===== src/rtl/muldiv_unit.sv =====
// Iterative RV32M multiply/divide unit: shift-add multiply, restoring divide,
// BITS_PER_CYCLE bits retired per CALC cycle, sign fix-up in a single FIX cycle.
module muldiv_unit #(
  parameter int XLEN           = 32,
  parameter int BITS_PER_CYCLE = 1
) (
  input  logic            i_clk,
  input  logic            i_rst,
  input  logic            i_start,
  input  logic [2:0]      i_op,
  input  logic [XLEN-1:0] i_a,
  input  logic [XLEN-1:0] i_b,
  input  logic            i_flush,
  output logic            o_busy,
  output logic            o_valid,
  output logic [XLEN-1:0] o_result
);

  localparam int N  = XLEN / BITS_PER_CYCLE;
  localparam int CW = $clog2(N + 1);
  localparam int BPC = BITS_PER_CYCLE;
  localparam logic [CW-1:0]   LAST = CW'(N - 1);
  localparam logic [XLEN-1:0] SMIN = {1'b1, {(XLEN-1){1'b0}}};

  if (!((BPC == 1) || (BPC == 2) || (BPC == 4)) || (XLEN % BPC != 0) ||
      (XLEN < 8) || (XLEN % 2 != 0)) begin : g_badParam
    $error("muldiv_unit: illegal XLEN/BITS_PER_CYCLE combination");
  end

  typedef enum logic [1:0] {S_IDLE, S_CALC, S_FIX, S_DONE} state_t;

  state_t          r_state;
  logic [2:0]      r_op;
  logic [CW-1:0]   r_cnt;
  logic            r_negRes;
  logic            r_negRem;
  logic [XLEN-1:0] r_hi;
  logic [XLEN-1:0] r_lo;
  logic [XLEN-1:0] r_b;
  logic [XLEN-1:0] r_result;
  logic            r_busy;
  logic            r_valid;

  logic            w_aSigned;
  logic            w_bSigned;
  logic            w_aNeg;
  logic            w_bNeg;
  logic [XLEN-1:0] w_aMag;
  logic [XLEN-1:0] w_bMag;
  logic            w_divZero;
  logic            w_ovf;
  logic            w_bypass;
  logic [XLEN-1:0] w_special;

  // Operand decode at the accepting edge: sign flags, magnitudes and the divide shortcuts.
  always_comb begin
    w_aSigned = (i_op == 3'd1) || (i_op == 3'd2) || (i_op == 3'd4) || (i_op == 3'd6);
    w_bSigned = (i_op == 3'd1) || (i_op == 3'd4) || (i_op == 3'd6);
    w_aNeg    = w_aSigned && i_a[XLEN-1];
    w_bNeg    = w_bSigned && i_b[XLEN-1];
    w_aMag    = w_aNeg ? -i_a : i_a;
    w_bMag    = w_bNeg ? -i_b : i_b;
    w_divZero = (i_b == '0);
    w_ovf     = (i_a == SMIN) && (i_b == '1) && !i_op[0];
    w_bypass  = i_op[2] && (w_divZero || w_ovf);
    if (w_divZero) w_special = i_op[1] ? i_a : '1;
    else           w_special = i_op[1] ? '0 : i_a;
  end

  logic [XLEN+BPC-1:0] w_addend;
  logic [XLEN+BPC-1:0] w_sum;
  logic [XLEN:0]       w_divRem;
  logic [XLEN:0]       w_divShift;
  logic [XLEN-1:0]     w_divQuo;

  // One CALC step: BPC multiplier bits of shift-add, or BPC unrolled restoring-divide steps.
  always_comb begin
    w_addend = '0;
    for (int j = 0; j < BPC; j++) begin
      if (r_lo[j]) w_addend = w_addend + ({{BPC{1'b0}}, r_b} << j);
    end
    w_sum = {{BPC{1'b0}}, r_hi} + w_addend;

    w_divRem   = {1'b0, r_hi};
    w_divQuo   = r_lo;
    w_divShift = '0;
    for (int k = 0; k < BPC; k++) begin
      w_divShift = {w_divRem[XLEN-1:0], w_divQuo[XLEN-1]};
      w_divQuo   = {w_divQuo[XLEN-2:0], 1'b0};
      if (w_divShift >= {1'b0, r_b}) begin
        w_divRem    = w_divShift - {1'b0, r_b};
        w_divQuo[0] = 1'b1;
      end else begin
        w_divRem    = w_divShift;
      end
    end
  end

  logic [2*XLEN-1:0] w_prodFix;
  logic [XLEN-1:0]   w_quoFix;
  logic [XLEN-1:0]   w_remFix;
  logic [XLEN-1:0]   w_fixResult;

  always_comb begin
    w_prodFix = r_negRes ? -{r_hi, r_lo} : {r_hi, r_lo};
    w_quoFix  = r_negRes ? -r_lo : r_lo;
    w_remFix  = r_negRem ? -r_hi : r_hi;
    case (r_op)
      3'd0:                 w_fixResult = w_prodFix[XLEN-1:0];
      3'd1, 3'd2, 3'd3:     w_fixResult = w_prodFix[2*XLEN-1:XLEN];
      3'd4, 3'd5:           w_fixResult = w_quoFix;
      default:              w_fixResult = w_remFix;
    endcase
  end

  // Control FSM; reset beats flush, flush beats everything else and leaves the result untouched.
  always_ff @(posedge i_clk) begin
    if (i_rst) begin
      r_state  <= S_IDLE;
      r_op     <= '0;
      r_cnt    <= '0;
      r_negRes <= 1'b0;
      r_negRem <= 1'b0;
      r_hi     <= '0;
      r_lo     <= '0;
      r_b      <= '0;
      r_result <= '0;
      r_busy   <= 1'b0;
      r_valid  <= 1'b0;
    end else if (i_flush) begin
      r_state <= S_IDLE;
      r_busy  <= 1'b0;
      r_valid <= 1'b0;
    end else begin
      case (r_state)
        S_IDLE, S_DONE: begin
          r_state <= S_IDLE;
          r_busy  <= 1'b0;
          r_valid <= 1'b0;
          if (i_start) begin
            r_op     <= i_op;
            r_negRes <= w_aNeg ^ w_bNeg;
            r_negRem <= w_aNeg;
            r_hi     <= '0;
            r_lo     <= w_aMag;
            r_b      <= w_bMag;
            r_cnt    <= '0;
            if (w_bypass) begin
              r_result <= w_special;
              r_valid  <= 1'b1;
              r_state  <= S_DONE;
            end else begin
              r_busy  <= 1'b1;
              r_state <= S_CALC;
            end
          end
        end
        S_CALC: begin
          if (r_op[2]) begin
            r_hi <= w_divRem[XLEN-1:0];
            r_lo <= w_divQuo;
          end else begin
            r_hi <= w_sum[XLEN+BPC-1:BPC];
            r_lo <= {w_sum[BPC-1:0], r_lo[XLEN-1:BPC]};
          end
          r_cnt <= r_cnt + CW'(1);
          if (r_cnt == LAST) r_state <= S_FIX;
        end
        S_FIX: begin
          r_result <= w_fixResult;
          r_busy   <= 1'b0;
          r_valid  <= 1'b1;
          r_state  <= S_DONE;
        end
        default: r_state <= S_IDLE;
      endcase
    end
  end

  assign o_busy   = r_busy;
  assign o_valid  = r_valid;
  assign o_result = r_result;

endmodule

===== config.mk =====
export PLATFORM = asap7
export DESIGN_NAME = muldiv_unit
export DESIGN_NICKNAME = d
export VERILOG_FILES = /design/src/rtl/muldiv_unit.sv
export SDC_FILE = /design/constraint.sdc
export NUM_CORES = 1
export LEC_CHECK = 0
export BUFFER_PORTS_ARGS = -buffer_cell BUFx2_ASAP7_75t_R
export CORE_ASPECT_RATIO = 1.5
export CORE_MARGIN = 0.5
export CORE_UTILIZATION = 33
export CORNER = BC
export CTS_CLUSTER_SIZE = 40
export DETAILED_ROUTE_END_ITERATION = 12
export PLACE_DENSITY = 0.59
export SLEW_MARGIN = 10
export SYNTH_ARGS = -nofsm -noshare
export SYNTH_HDL_FRONTEND = slang
export SYNTH_SLANG_ARGS = --single-unit

===== constraint.sdc =====
# times in ps, capacitances in fF
create_clock -name i_clk -period 759 [get_ports i_clk]
set_clock_uncertainty 5 [all_clocks]
set_input_delay 227.7 -clock i_clk [delete_from_list [all_inputs] [get_ports i_clk]]
set_output_delay 227.7 -clock i_clk [all_outputs]
set_load 0.5 [all_outputs]

==> summary.txt, run 1 <==
Pwr
  • LEAKAGE: 202 nW
  • Cell area power density: 4320 mW/mm^2
  • VDD IR-drop max: 0.00209 V

Routing
  • Via Count: 21.5k
  • Detailed-route wire length: 7240 um
  • Vias per cell: 8.67
  • Wirelength per Cell: 2.92 um
  • DRT antenna net count: 0
  • 1st-pass router iterations: 4
  • DR iter-0 viols: 475
  • Drt drc: 0

Worst setup path
  • R2R cell count: 11
  • Crit path max-delay cell type: INVx1
  • Critical Path AT: 632 ps
  • Crit end category: flop
  • CP required: 813 ps
  • Critical path type: flop to flop
  • Levels on crit path: 11
  • Crit-path max cell delay: 135 ps
  • Worst setup SP type: flop
  • Crit path buffers/inverters: 2
  • Top cell by count, worst path: OR3x1
  • Cells along the critical path: BUFx6f -> INVx1 -> OA21x2 -> OR3x1 -> AOI211x1 -> OR3x1 -> OA211x2 -> NOR2x1 -> XOR2x2 -> NAND2x1 -> AO32x1
  • CP max FO: 90
  • CP delay by family, top: buffers and inverters

Min path
  • Hold Crit Class: flop to flop
  • Worst hold stages: 2

GRT
  • Total track usage: 9.90%
  • Largest net degree at the start of global routing: 91
  • First-pass GRT wire length: 10800 um
  • GRT overflow: 0
  • Vias in the first global route: 19.0k

Layout
  • Antenna Diode Count: 0
  • Final core utilization: 34.5%
  • Area grow syn2layout: 3.86%
  • Total area of sequential cells: 41.7 sq um
  • Fillers: 3798
  • Nets: 2282
  • Multi-input logic area: 203 sq um
  • Layout cell share with drive strength beyond 1: 43.5%
  • Design Area, Final: 276 sq um

Placement
  • Routability cong.: 0.594
  • IO buf count: 104
  • DP Area: 266 sq um
  • Hpwl dp: 5450 um
  • DP Worst Slack: 149 ps

Logic synthesis
  • Syn Area/Cell: 0.117 sq um
  • Post-synth ARST share: 0%
  • Yosys reg bits: 143
  • Post-synth net total: 2353
  • Cell taking the most area after synthesis: DFFHQNx1
  • Gate Count Post-Synth: 2280
  • Top_reg_cell synth: DFFHQNx1
  • Ys Warns: 1
  • Seq/Total Area, Yosys: 15.7%
  • Top cells by area, synth: DFFHQNx1 (16%), XNOR2x2 (13%), AO21x1 (9.4%)
  • Top-area cell type share of the netlist area: 15.7%
  • Synth Cell Area: 266 sq um
  • Netlist cell types: 44

CTS
  • Max H-tree Level: 4
  • CTS Sinks: 143
  • Worst skew pair latency: 66 ps
  • Clk buf depth: 2
  • Post-CTS Hold Buffers: 0
  • Post-CTS setup buffers: 0
  • Clk root buf: BUFx8
  • TritonCTS buffer count: 17
  • Register clock-pin slew on the reported worst setup and hold paths: 12 ps
  • Post_cts resized: 0
  • TritonCTS clock tree: built

STA
  • Max_slew headroom: -5.29%
  • Final period utilization: 76.1%
  • Setup TNS Final: 0 ps
  • Final worst slack: 181 ps
  • Final min period: 578 ps
  • Fmax: 1.73 GHz
  • RSZ-0062 raised after global routing: false
  • Setup violators final: 0
  • Final hold vios: 0
  • Max-slew violations: 18
  • Tightest Pin Transition: 337 ps

Outcome
  • Outcome: finished with violations
  • Failing checks: slew limit

Floorplan
  • Die area: 864 sq um
  • Die width: 24.2 um
  • Core area: 799 sq um
  • Rows: 128
  • Initial Util: 33.3%
  • Die height: 35.7 um
  • IO Count: 105

Job
  • Max-capacitance violation count: 0
[sequential cells by signal, summed over array words and instances, names as in the netlist]
name and cells:
r_state 2, o_valid 1, r_cnt 6, r_lo 32, r_negRes 1, r_op 3, o_busy 1, o_result 32
r_hi 32, r_b 32, r_negRem 1
[Yosys cell counts (all sizes together) (5+ instances only)]
cell type  count
AO21         285
XNOR2        221
BUF          204
AND2         155
DFFHQN       143
NAND2        138
OA211        127
INV          122
OA21         118
NOR2          81
OR3           80
AND3          71
MAJ           63
AND4          54
XOR2          51
OR2           45
AOI21         42
AO221         39
OR4           38
AO32          34
OAI21         34
AOI211        22
AND5          20
AO22          12
OR5           12
NAND3         10
AO222          7
AO31           7
OAI22          7
NOR3           6
OA222          6
AO211          5
AOI221         5
[cell families after synthesis]
kind of cell               after synthesis  synth area share (%)
buffers and inverters                  326                  7.85
DFF                                    143                  15.7
xor gates and xnor gates               272                  16.4
adders and majority gates               65                  3.27
AOI/OAI and AO/OA                      764                  32.1
and+or+nand+nor                        710                  24.7
[area by class of cell]
class | count | share of cell area (%)
well taps | 256 | 2.71
repair buffers | 114 | 3.19
inverters | 122 | 1.94
flip-flops and latches | 143 | 15.1
clock buffers | 22 | 2.72
clock inverters | 10 | 0.703
multi-input cells | 1811 | 73.6
[worst paths after layout]
kind | startpoint | to | slack, ps
max reg2reg | r_lo[0] | r_hi[20] | 181
max | r_lo[0] | r_hi[20] | 181
min | o_valid | o_valid | 42
min reg2reg | o_valid | o_valid | 42
[cells in the final DEF, fill, tap and decap left out, types with 16 or more instances in the layout]
cell type | Yosys | routed
AO21x1 | 285 | 285
XNOR2x2 | 220 | 220
AND2x2 | 155 | 155
DFFHQNx1 | 143 | 141
NAND2x1 | 137 | 137
OA211x2 | 127 | 127
INVx1 | 121 | 120
OA21x2 | 118 | 118
BUFx2 | 179 | 104
NOR2x1 | 81 | 81
OR3x1 | 80 | 80
AND3x1 | 71 | 71
MAJx2 | 63 | 63
AND4x1 | 54 | 54
XOR2x2 | 51 | 51
OR2x2 | 45 | 45
AOI21x1 | 42 | 42
AO221x1 | 39 | 39
OR4x1 | 38 | 37
OAI21x1 | 34 | 34
AO32x1 | 34 | 34
AOI211x1 | 22 | 22
AND5x1 | 20 | 20
BUFx16f | 0 | 16
[metrics by stage]
step | hold slack (ps) | total power [mW] | instances
after floorplan | 39.2 | 0.682 | 2280
after global placement | 41.5 | 0.726 | 2445
after detailed placement | 42.0 | 0.730 | 2446
after CTS | 42.4 | 1.19 | 2478
after global routing | 43.5 | 1.22 | 2478
final | 42.3 | 1.19 | 2478
[worst register-to-register path, delay by kind of cell (launching register included)]
family,cells,stage delay (ps)
simple gates,4,68
flops,1,70
buf+inv,2,277
compound gates,4,124
xor+xnor,1,29
[routing by layer]
| layer | routed length [um] | up-vias | track usage, % | share of wire (%) |
|---|---|---|---|---|
| M4 | 587 | 63 | 1.74 | 8.1 |
| M3 | 3760 | 1239 | 21.5 | 52 |
| M1 | - | 8045 | - | - |
| M2 | 2800 | 12100 | 22.7 | 39 |
| M5 | 92 | 0 | 1.61 | 1.3 |
| M6 | 0 | 0 | 0 | 0 |
| M7 | 0 | - | 0 | 0 |
[power breakdown]
part	leakage (nW)	switching (mW)	internal, mW	total [mW]
Combinational	170	0.176	0.206	0.382
Clock	8.57	0.164	0.301	0.465
Sequential	23.5	0.0433	0.302	0.345
Power figures use the tool's default switching activity.
==> run 2, diff against run 1 <==
==> constraint.sdc (replaced) <==
# times in ps, capacitances in fF
create_clock -name i_clk -period 560 [get_ports i_clk]
set_clock_uncertainty 5 [all_clocks]
set_input_delay 168 -clock i_clk [delete_from_list [all_inputs] [get_ports i_clk]]
set_output_delay 168 -clock i_clk [all_outputs]
set_load 0.5 [all_outputs]
==> summary.txt, run 2 (synthesized netlist as in run 1, its figures left out) <==
Outcome
  • Outcome: finished, final reports clean (was finished with violations)

STA
  • Tightest Pin Transition: 224 ps (was 337 ps)
  • RSZ-0062 raised after global routing: false (unchanged)
  • Final hold vios: 0 (unchanged)
  • Setup TNS Final: 0 ps (unchanged)
  • Max_slew headroom: 30.0% (was -5.29%)
  • Final worst slack: 105 ps (was 181 ps)
  • Final period utilization: 81.2%
  • Max-slew violations: 0 (was 18)
  • Setup violators final: 0 (unchanged)
  • Final min period: 455 ps
  • Fmax: 2.20 GHz

Worst setup path
  • CP required: 610 ps (was 813 ps)
  • Crit end category: flop (unchanged)
  • R2R cell count: 11 (unchanged)
  • CP max FO: 32 (was 90)
  • Reg2reg start: r_hi[3] (was r_lo[0])
  • FF-to-FF setup slack: 128 ps (was 181 ps)
  • Critical path type: primary input to flop (was flop to flop)
  • Reg-to-Reg End: r_hi[7] (was r_hi[20])
  • Setup crit start: i_b[0] (was r_lo[0])
  • Worst setup SP type: primary input (was flop)
  • Critical Path AT: 505 ps (was 632 ps)

CTS
  • Clk root buf: BUFx8 (unchanged)
  • TritonCTS clock tree: built (unchanged)
  • Worst skew pair latency: 64 ps (was 66 ps)
  • Clk buf depth: 2 (unchanged)
  • TritonCTS buffer count: 17 (unchanged)
  • CTS Sinks: 143 (unchanged)
  • Post-CTS setup buffers: 0 (unchanged)
  • Post-CTS Hold Buffers: 0 (unchanged)
  • Max H-tree Level: 4 (unchanged)
  • Register clock-pin slew on the reported worst setup and hold paths: 10 ps (was 12 ps)
  • Post_cts resized: 0 (unchanged)

Min path
  • Hold Crit Class: flop to flop (unchanged)
  • Hold EP: o_valid (unchanged)
  • Worst hold stages: 2 (unchanged)
  • Hold Path Origin: o_valid (unchanged)

Floorplan
  • Die height: 35.7 um (unchanged)
  • Rows: 128 (unchanged)
  • Die width: 24.2 um (unchanged)
  • Die area: 864 sq um (unchanged)
  • IO Count: 105 (unchanged)
  • Initial Util: 33.3% (unchanged)
  • Core area: 799 sq um (unchanged)

Routing
  • M4 WL post-DR: 609 um (was 587 um)
  • Detailed-route wire length: 7260 um (was 7240 um)
  • DRT antenna net count: 0 (unchanged)
  • DRT M2 WL: 2750 um (was 2800 um)
  • M3 routed WL: 3750 um (was 3760 um)
  • 1st-pass router iterations: 4 (unchanged)
  • Drt drc: 0 (unchanged)
  • DR iter-0 viols: 470 (was 475)
  • Via Count: 21.5k (about the same)
  • Vias per cell: 8.63 (was 8.67)
  • Wirelength per Cell: 2.91 um (was 2.92 um)

Layout
  • Final core utilization: 34.5% (about the same)
  • Most frequent cells in the layout: AO21x1 (285), XNOR2x2 (220), AND2x2 (155) (unchanged)
  • Total area of sequential cells: 41.7 sq um (unchanged)
  • Layout cell share with drive strength beyond 1: 43.9% (was 43.5%)
  • Multi-input logic area: 203 sq um (unchanged)
  • Area grow syn2layout: 3.84% (was 3.86%)
  • Fillers: 3732 (was 3798)
  • Nets: 2299 (was 2282)
  • Commonest non-fill, non-tap cell in the layout: AO21x1 (unchanged)
  • Antenna Diode Count: 0 (unchanged)
  • Design Area, Final: 276 sq um (about the same)

GRT
  • GRT overflow: 0 (unchanged)
  • First-pass GRT wire length: 10700 um (was 10800 um)
  • Largest net degree at the start of global routing: 59 (was 91)
  • Vias in the first global route: 18.8k (was 19.0k)
  • Total track usage: 9.89% (was 9.90%)

Placement
  • DP Worst Slack: 47.8 ps (was 149 ps)
  • Routability cong.: 0.603 (was 0.594)
  • IO buf count: 104 (unchanged)
  • Hpwl dp: 5490 um (was 5450 um)
  • DP Area: 268 sq um (was 266 sq um)

Pwr
  • LEAKAGE: 204 nW (was 202 nW)
  • Cell area power density: 5690 mW/mm^2 (was 4320 mW/mm^2)
  • VDD IR-drop max: 0.00260 V (was 0.00209 V)

Job
  • Max-capacitance violation count: 0 (unchanged)
-- run 2: cell count changes in the layout (fill, tap and decap cells not counted), sizes merged --
cell,change
BUF,+21
INV,-1
CKINVDC,-4
-- run 2: power by group --
part           leakage (nW)  switching [mW]  internal (mW)  total [mW]
logic                   172           0.243          0.278       0.521
clock network          7.79           0.195          0.390       0.585
registers              23.5          0.0540          0.410       0.464
total                   204           0.491           1.08        1.57
-- run 2: how the worst max path moves through the flow --
stage,endpoint,slack [ps],cells after the start
floorplan,r_hi[27],97,19
global placement,o_result[3],53,11
detailed placement,o_result[3],48,11
CTS,o_result[14],119,11
global route,o_result[14],105,11
finish,o_result[3],105,11
-- run 2: cell type report --
| type | instances | share of cell area [%] |
|---|---|---|
| sequential | 143 | 15.1 |
| clock buffer | 26 | 2.72 |
| multi-input combinational | 1811 | 73.6 |
| timing repair buffer | 131 | 3.73 |
| inverter | 122 | 1.95 |
| clock inverter | 5 | 0.143 |
| tap | 256 | 2.71 |
-- run 2: critical path, cell delays in order --
cell and delay (ps):
BUFx2 16, OR4x1 34, OR3x1 31, OR3x1 40
OR3x1 38, NOR2x1 22, OA211x2 26, MAJx2 29
NAND2x2 31, AO21x1 26, OA211x2 22
-- run 2: routing by layer --
metal | up-vias | share of wire (%) | track usage [%]
M1 | 8079 | - | -
M2 | 12100 | 38 | 22.3
M3 | 1263 | 52 | 21.4
M4 | 80 | 8.4 | 1.86
M5 | 4 | 1.9 | 2.02
M6 | 4 | 0 | 0
M7 | - | 0.15 | 0.0836
-- run 2: metrics by stage --
step	std cells	power [mW]	hold slack (ps)
finish	2494	1.57	42.6
detailed placement	2463	0.989	42.1
global placement	2462	0.985	40.8
global route	2494	1.61	43.9
floorplan	2280	0.925	39.2
CTS	2494	1.57	42.8
==> run 3, diff against run 2 <==
--- a/config.mk
+++ b/config.mk
@@ -5,6 +5,7 @@
 export SDC_FILE = /design/constraint.sdc
 export NUM_CORES = 1
 export LEC_CHECK = 0
+export ABC_AREA = 1
 export BUFFER_PORTS_ARGS = -buffer_cell BUFx2_ASAP7_75t_R
 export CORE_ASPECT_RATIO = 1.5
 export CORE_MARGIN = 0.5
==> constraint.sdc (replaced) <==
# times in ps, capacitances in fF
create_clock -name i_clk -period 450 [get_ports i_clk]
set_clock_uncertainty 5 [all_clocks]
set_input_delay 135 -clock i_clk [delete_from_list [all_inputs] [get_ports i_clk]]
set_output_delay 135 -clock i_clk [all_outputs]
set_load 0.5 [all_outputs]
==> summary.txt, run 3 <==
STA
  • Final period utilization: 83.1%
  • Min Hold Slack: 32.0 ps (was 42.6 ps)
  • Max_slew headroom: -5.33% (was 30.0%)
  • Tightest Pin Transition: 337 ps (was 224 ps)
  • Setup TNS Final: 0 ps (unchanged)
  • Fmax: 2.68 GHz
  • Setup violators final: 0 (unchanged)
  • Final min period: 374 ps
  • Final hold vios: 0 (unchanged)
  • RSZ-0062 raised after global routing: false (unchanged)
  • Max-slew violations: 13 (was 0)

Layout
  • Multi-input logic area: 232 sq um (was 203 sq um)
  • Antenna Diode Count: 0 (unchanged)
  • Total area of sequential cells: 41.7 sq um (about the same)
  • Non-filler cells, final: 3183 (was 2494)
  • Commonest non-fill, non-tap cell in the layout: NAND2x1 (was AO21x1)
  • Layout cell share with drive strength beyond 1: 23.4% (was 43.9%)
  • Area grow syn2layout: 5.25% (was 3.84%)
  • Most frequent cells in the layout: NAND2x1 (404), INVx1 (344), NOR2x1 (314) (was AO21x1 (285), XNOR2x2 (220), AND2x2 (155))
  • Fillers: 4801 (was 3732)
  • Nets: 2970 (was 2299)
  • Final core utilization: 35.0% (was 34.5%)

Routing
  • Wirelength per Cell: 3.06 um (was 2.91 um)
  • DR iter-0 viols: 350 (was 470)
  • 1st-pass router iterations: 4 (unchanged)
  • Drt drc: 0 (unchanged)
  • Via Count: 24.5k (was 21.5k)
  • DRT antenna net count: 0 (unchanged)
  • Vias per cell: 7.70 (was 8.63)
  • Detailed-route wire length: 9740 um (was 7260 um)

Logic synthesis
  • Seq/Total Area, Yosys: 13.8% (was 15.7%)
  • Top cells by count, synth: NAND2x1 (404), INVx1 (348), NOR2x1 (314) (was AO21x1 (285), XNOR2x2 (220), BUFx2 (179))
  • Top_reg_cell synth: DFFHQNx1 (unchanged)
  • Adder-Cell Fraction of Synth Area: 0.870% (was 3.27%)
  • XOR/XNOR Fraction of Synth Area: 9.20% (was 16.4%)
  • Top-area cell type share of the netlist area: 13.8% (was 15.7%)
  • Gate Count Post-Synth: 2882 (was 2280)
  • Netlist cell types: 39 (was 44)
  • Largest family of logic cells by synthesized area: compound AO/OA/AOI/OAI gates (unchanged)
  • Synth Cell Area: 303 sq um (was 266 sq um)
  • Syn Area/Cell: 0.105 sq um (was 0.117 sq um)
  • Post-synthesis compound-gate area fraction: 33.7% (was 32.1%)
  • Post-synth net total: 2955 (was 2353)
  • Yosys reg bits: 143 (unchanged)
  • Simple-Gate Fraction of Synth Area: 32.8% (was 24.7%)
  • Cell taking the most area after synthesis: DFFHQNx1 (unchanged)
  • Top cells by area, synth: DFFHQNx1 (14%), NAND2x1 (12%), AOI21x1 (10%) (was DFFHQNx1 (16%), XNOR2x2 (13%), AO21x1 (9.4%))
  • Post-synth ARST share: 0% (unchanged)
  • Top-count cell post-synth: NAND2x1 (was AO21x1)
  • Ys Warns: 1 (unchanged)

Worst setup path
  • Setup crit start: r_hi[4] (was i_b[0])
  • Crit path buffers/inverters: 3 (was 1)
  • CP required: 492 ps (was 610 ps)
  • Critical Path AT: 416 ps (was 505 ps)
  • Reg2reg start: r_hi[4] (was r_hi[3])
  • Crit-path max cell delay: 77 ps (was 40 ps)
  • Reg-to-Reg End: r_hi[10] (was r_hi[7])
  • CP delay by family, top: compound AO/OA/AOI/OAI gates (was simple AND/OR/NAND/NOR gates)
  • R2R cell count: 13 (was 11)
  • Critical path type: flop to flop (was primary input to flop)
  • Levels on crit path: 13 (was 11)
  • Crit path capture: r_hi[10] (was o_result[3])
  • Crit path max-delay cell type: DFFHQNx1 (was OR3x1)
  • Crit end category: flop (unchanged)
  • Cells along the critical path: INVx1 -> NAND2x1 -> AO21x1 -> OAI21x1 -> INVx1 -> AOI21x1 -> OAI21x1 -> AOI21x1 -> BUFx3 -> NAND2x1 -> AND2x2 -> OAI21x1 -> AOI21x1 (was BUFx2 -> OR4x1 -> OR3x1 -> OR3x1 -> OR3x1 -> NOR2x1 -> OA211x2 -> MAJx2 -> NAND2x2 -> AO21x1 -> OA211x2)
  • FF-to-FF setup slack: 76 ps (was 128 ps)
  • CP max FO: 20 (was 32)
  • Worst setup SP type: flop (was primary input)

CTS
  • TritonCTS buffer count: 17 (unchanged)
  • TritonCTS clock tree: built (unchanged)
  • CTS Sinks: 143 (unchanged)
  • Post-CTS setup buffers: 0 (unchanged)
  • Max H-tree Level: 4 (unchanged)
  • Worst skew pair latency: 65 ps (was 64 ps)
  • Register clock-pin slew on the reported worst setup and hold paths: 11 ps (was 10 ps)
  • Clk buf depth: 2 (unchanged)
  • Clk root buf: BUFx8 (unchanged)
  • Post-CTS Hold Buffers: 0 (unchanged)
  • Post_cts resized: 0 (unchanged)

Pwr
  • Power share of the clock group: 36.5% (was 37.3%)
  • LEAKAGE: 223 nW (was 204 nW)
  • Sw Pwr: 739 uW (was 491 uW)
  • VDD IR-drop max: 0.00325 V (was 0.00260 V)
  • Cell area power density: 6370 mW/mm^2 (was 5690 mW/mm^2)
  • Sw Share: 36.3% (was 31.3%)
  • Reg power frac: 27.6% (was 29.6%)
  • Internal power: 1.29 mW (was 1.08 mW)
  • Combinational share of power: 35.9% (was 33.2%)
  • Final total power: 2.03 mW (was 1.57 mW)

Placement
  • IO buf count: 104 (unchanged)
  • DP Cell Count: 3152 (was 2463)
  • Routability cong.: 0.616 (was 0.603)
  • Hpwl dp: 8040 um (was 5490 um)

GRT
  • GRT overflow: 0 (unchanged)
  • First-pass GRT wire length: 13800 um (was 10700 um)
  • Total track usage: 11.9% (was 9.89%)
  • Largest net degree at the start of global routing: 79 (was 59)
  • Vias in the first global route: 22.1k (was 18.8k)

Outcome
  • Failing checks: slew limit
  • Outcome: finished with violations (was finished, final reports clean)

Floorplan
  • Rows: 137 (was 128)
  • Die width: 25.8 um (was 24.2 um)
  • Initial Util: 33.2% (was 33.3%)
  • Die area: 982 sq um (was 864 sq um)
  • Core area: 913 sq um (was 799 sq um)
  • IO Count: 105 (unchanged)
  • Die height: 38.1 um (was 35.7 um)

Min path
  • Hold Crit Class: flop to flop (unchanged)

Job
  • Max-capacitance violation count: 0 (unchanged)
==> run 3: changes by cell type after synthesis, moves of 46 or more <==
cell,before,now
INVx1,121,348
NOR2x1,81,314
OA211x2,127,15
XNOR2x2,220,37
OAI21x1,34,261
MAJx2,63,17
OR3x1,80,10
AOI21x1,42,264
BUFx2,179,118
XOR2x2,51,137
NAND2x1,137,404
==> run 3: worst min path at each step <==
stage	startpoint	to	slack, ps	cells after the start
6_report	o_valid	o_valid	32	1
5_1_grt	o_valid	o_valid	34	1
4_1_cts	o_valid	o_valid	33	1
3_5_place_dp	o_valid	o_valid	32	1
3_3_place_gp	o_valid	o_valid	32	1
2_1_floorplan	o_valid	o_valid	30	1
==> run 3: cell families (layout without fill, tap and decap cells) <==
logic type | Yosys count | in the layout
XOR/XNOR | 174 | 174
AO/OA/AOI/OAI | 947 | 947
AND/OR/NAND/NOR | 1074 | 1074
adder cells (fa/ha/maj) | 19 | 19
buffers and inverters | 525 | 552
flip-flops | 143 | 143
==> run 3: per-layer routing <==
metal	global-route usage, %	routed length [um]
M7	0.0341	3
M6	0	0
M5	4.52	527
M4	1.73	572
M3	29.2	5640
M2	21.3	3000
==> run 3: metrics by stage <==
step	instance area, sq um	setup WS (ps)
final	319	76.2
after global routing	319	67.9
after global placement	311	28.2
after CTS	319	85.6
after detailed placement	311	27.1
after floorplan	303	89.4
==> run 3: power by group through the flow <==
stage                     Clock (mW)  Sequential [mW]  Combinational (mW)
after global routing           0.765            0.562               0.756
after floorplan                    0            0.545               0.642
after global placement             0            0.575               0.722
after CTS                      0.749            0.561               0.725
final                          0.742            0.561               0.731
after detailed placement           0            0.575               0.723
==> run 3: layout make-up <==
class                      instances  share of cell area (%)
tap                              274                    2.50
multi-input combinational       2214                    72.8
clock buffer                      23                    2.26
timing repair buffer             157                    3.97
clock inverter                     8                   0.292
sequential                       143                    13.1
inverter                         364                    5.09
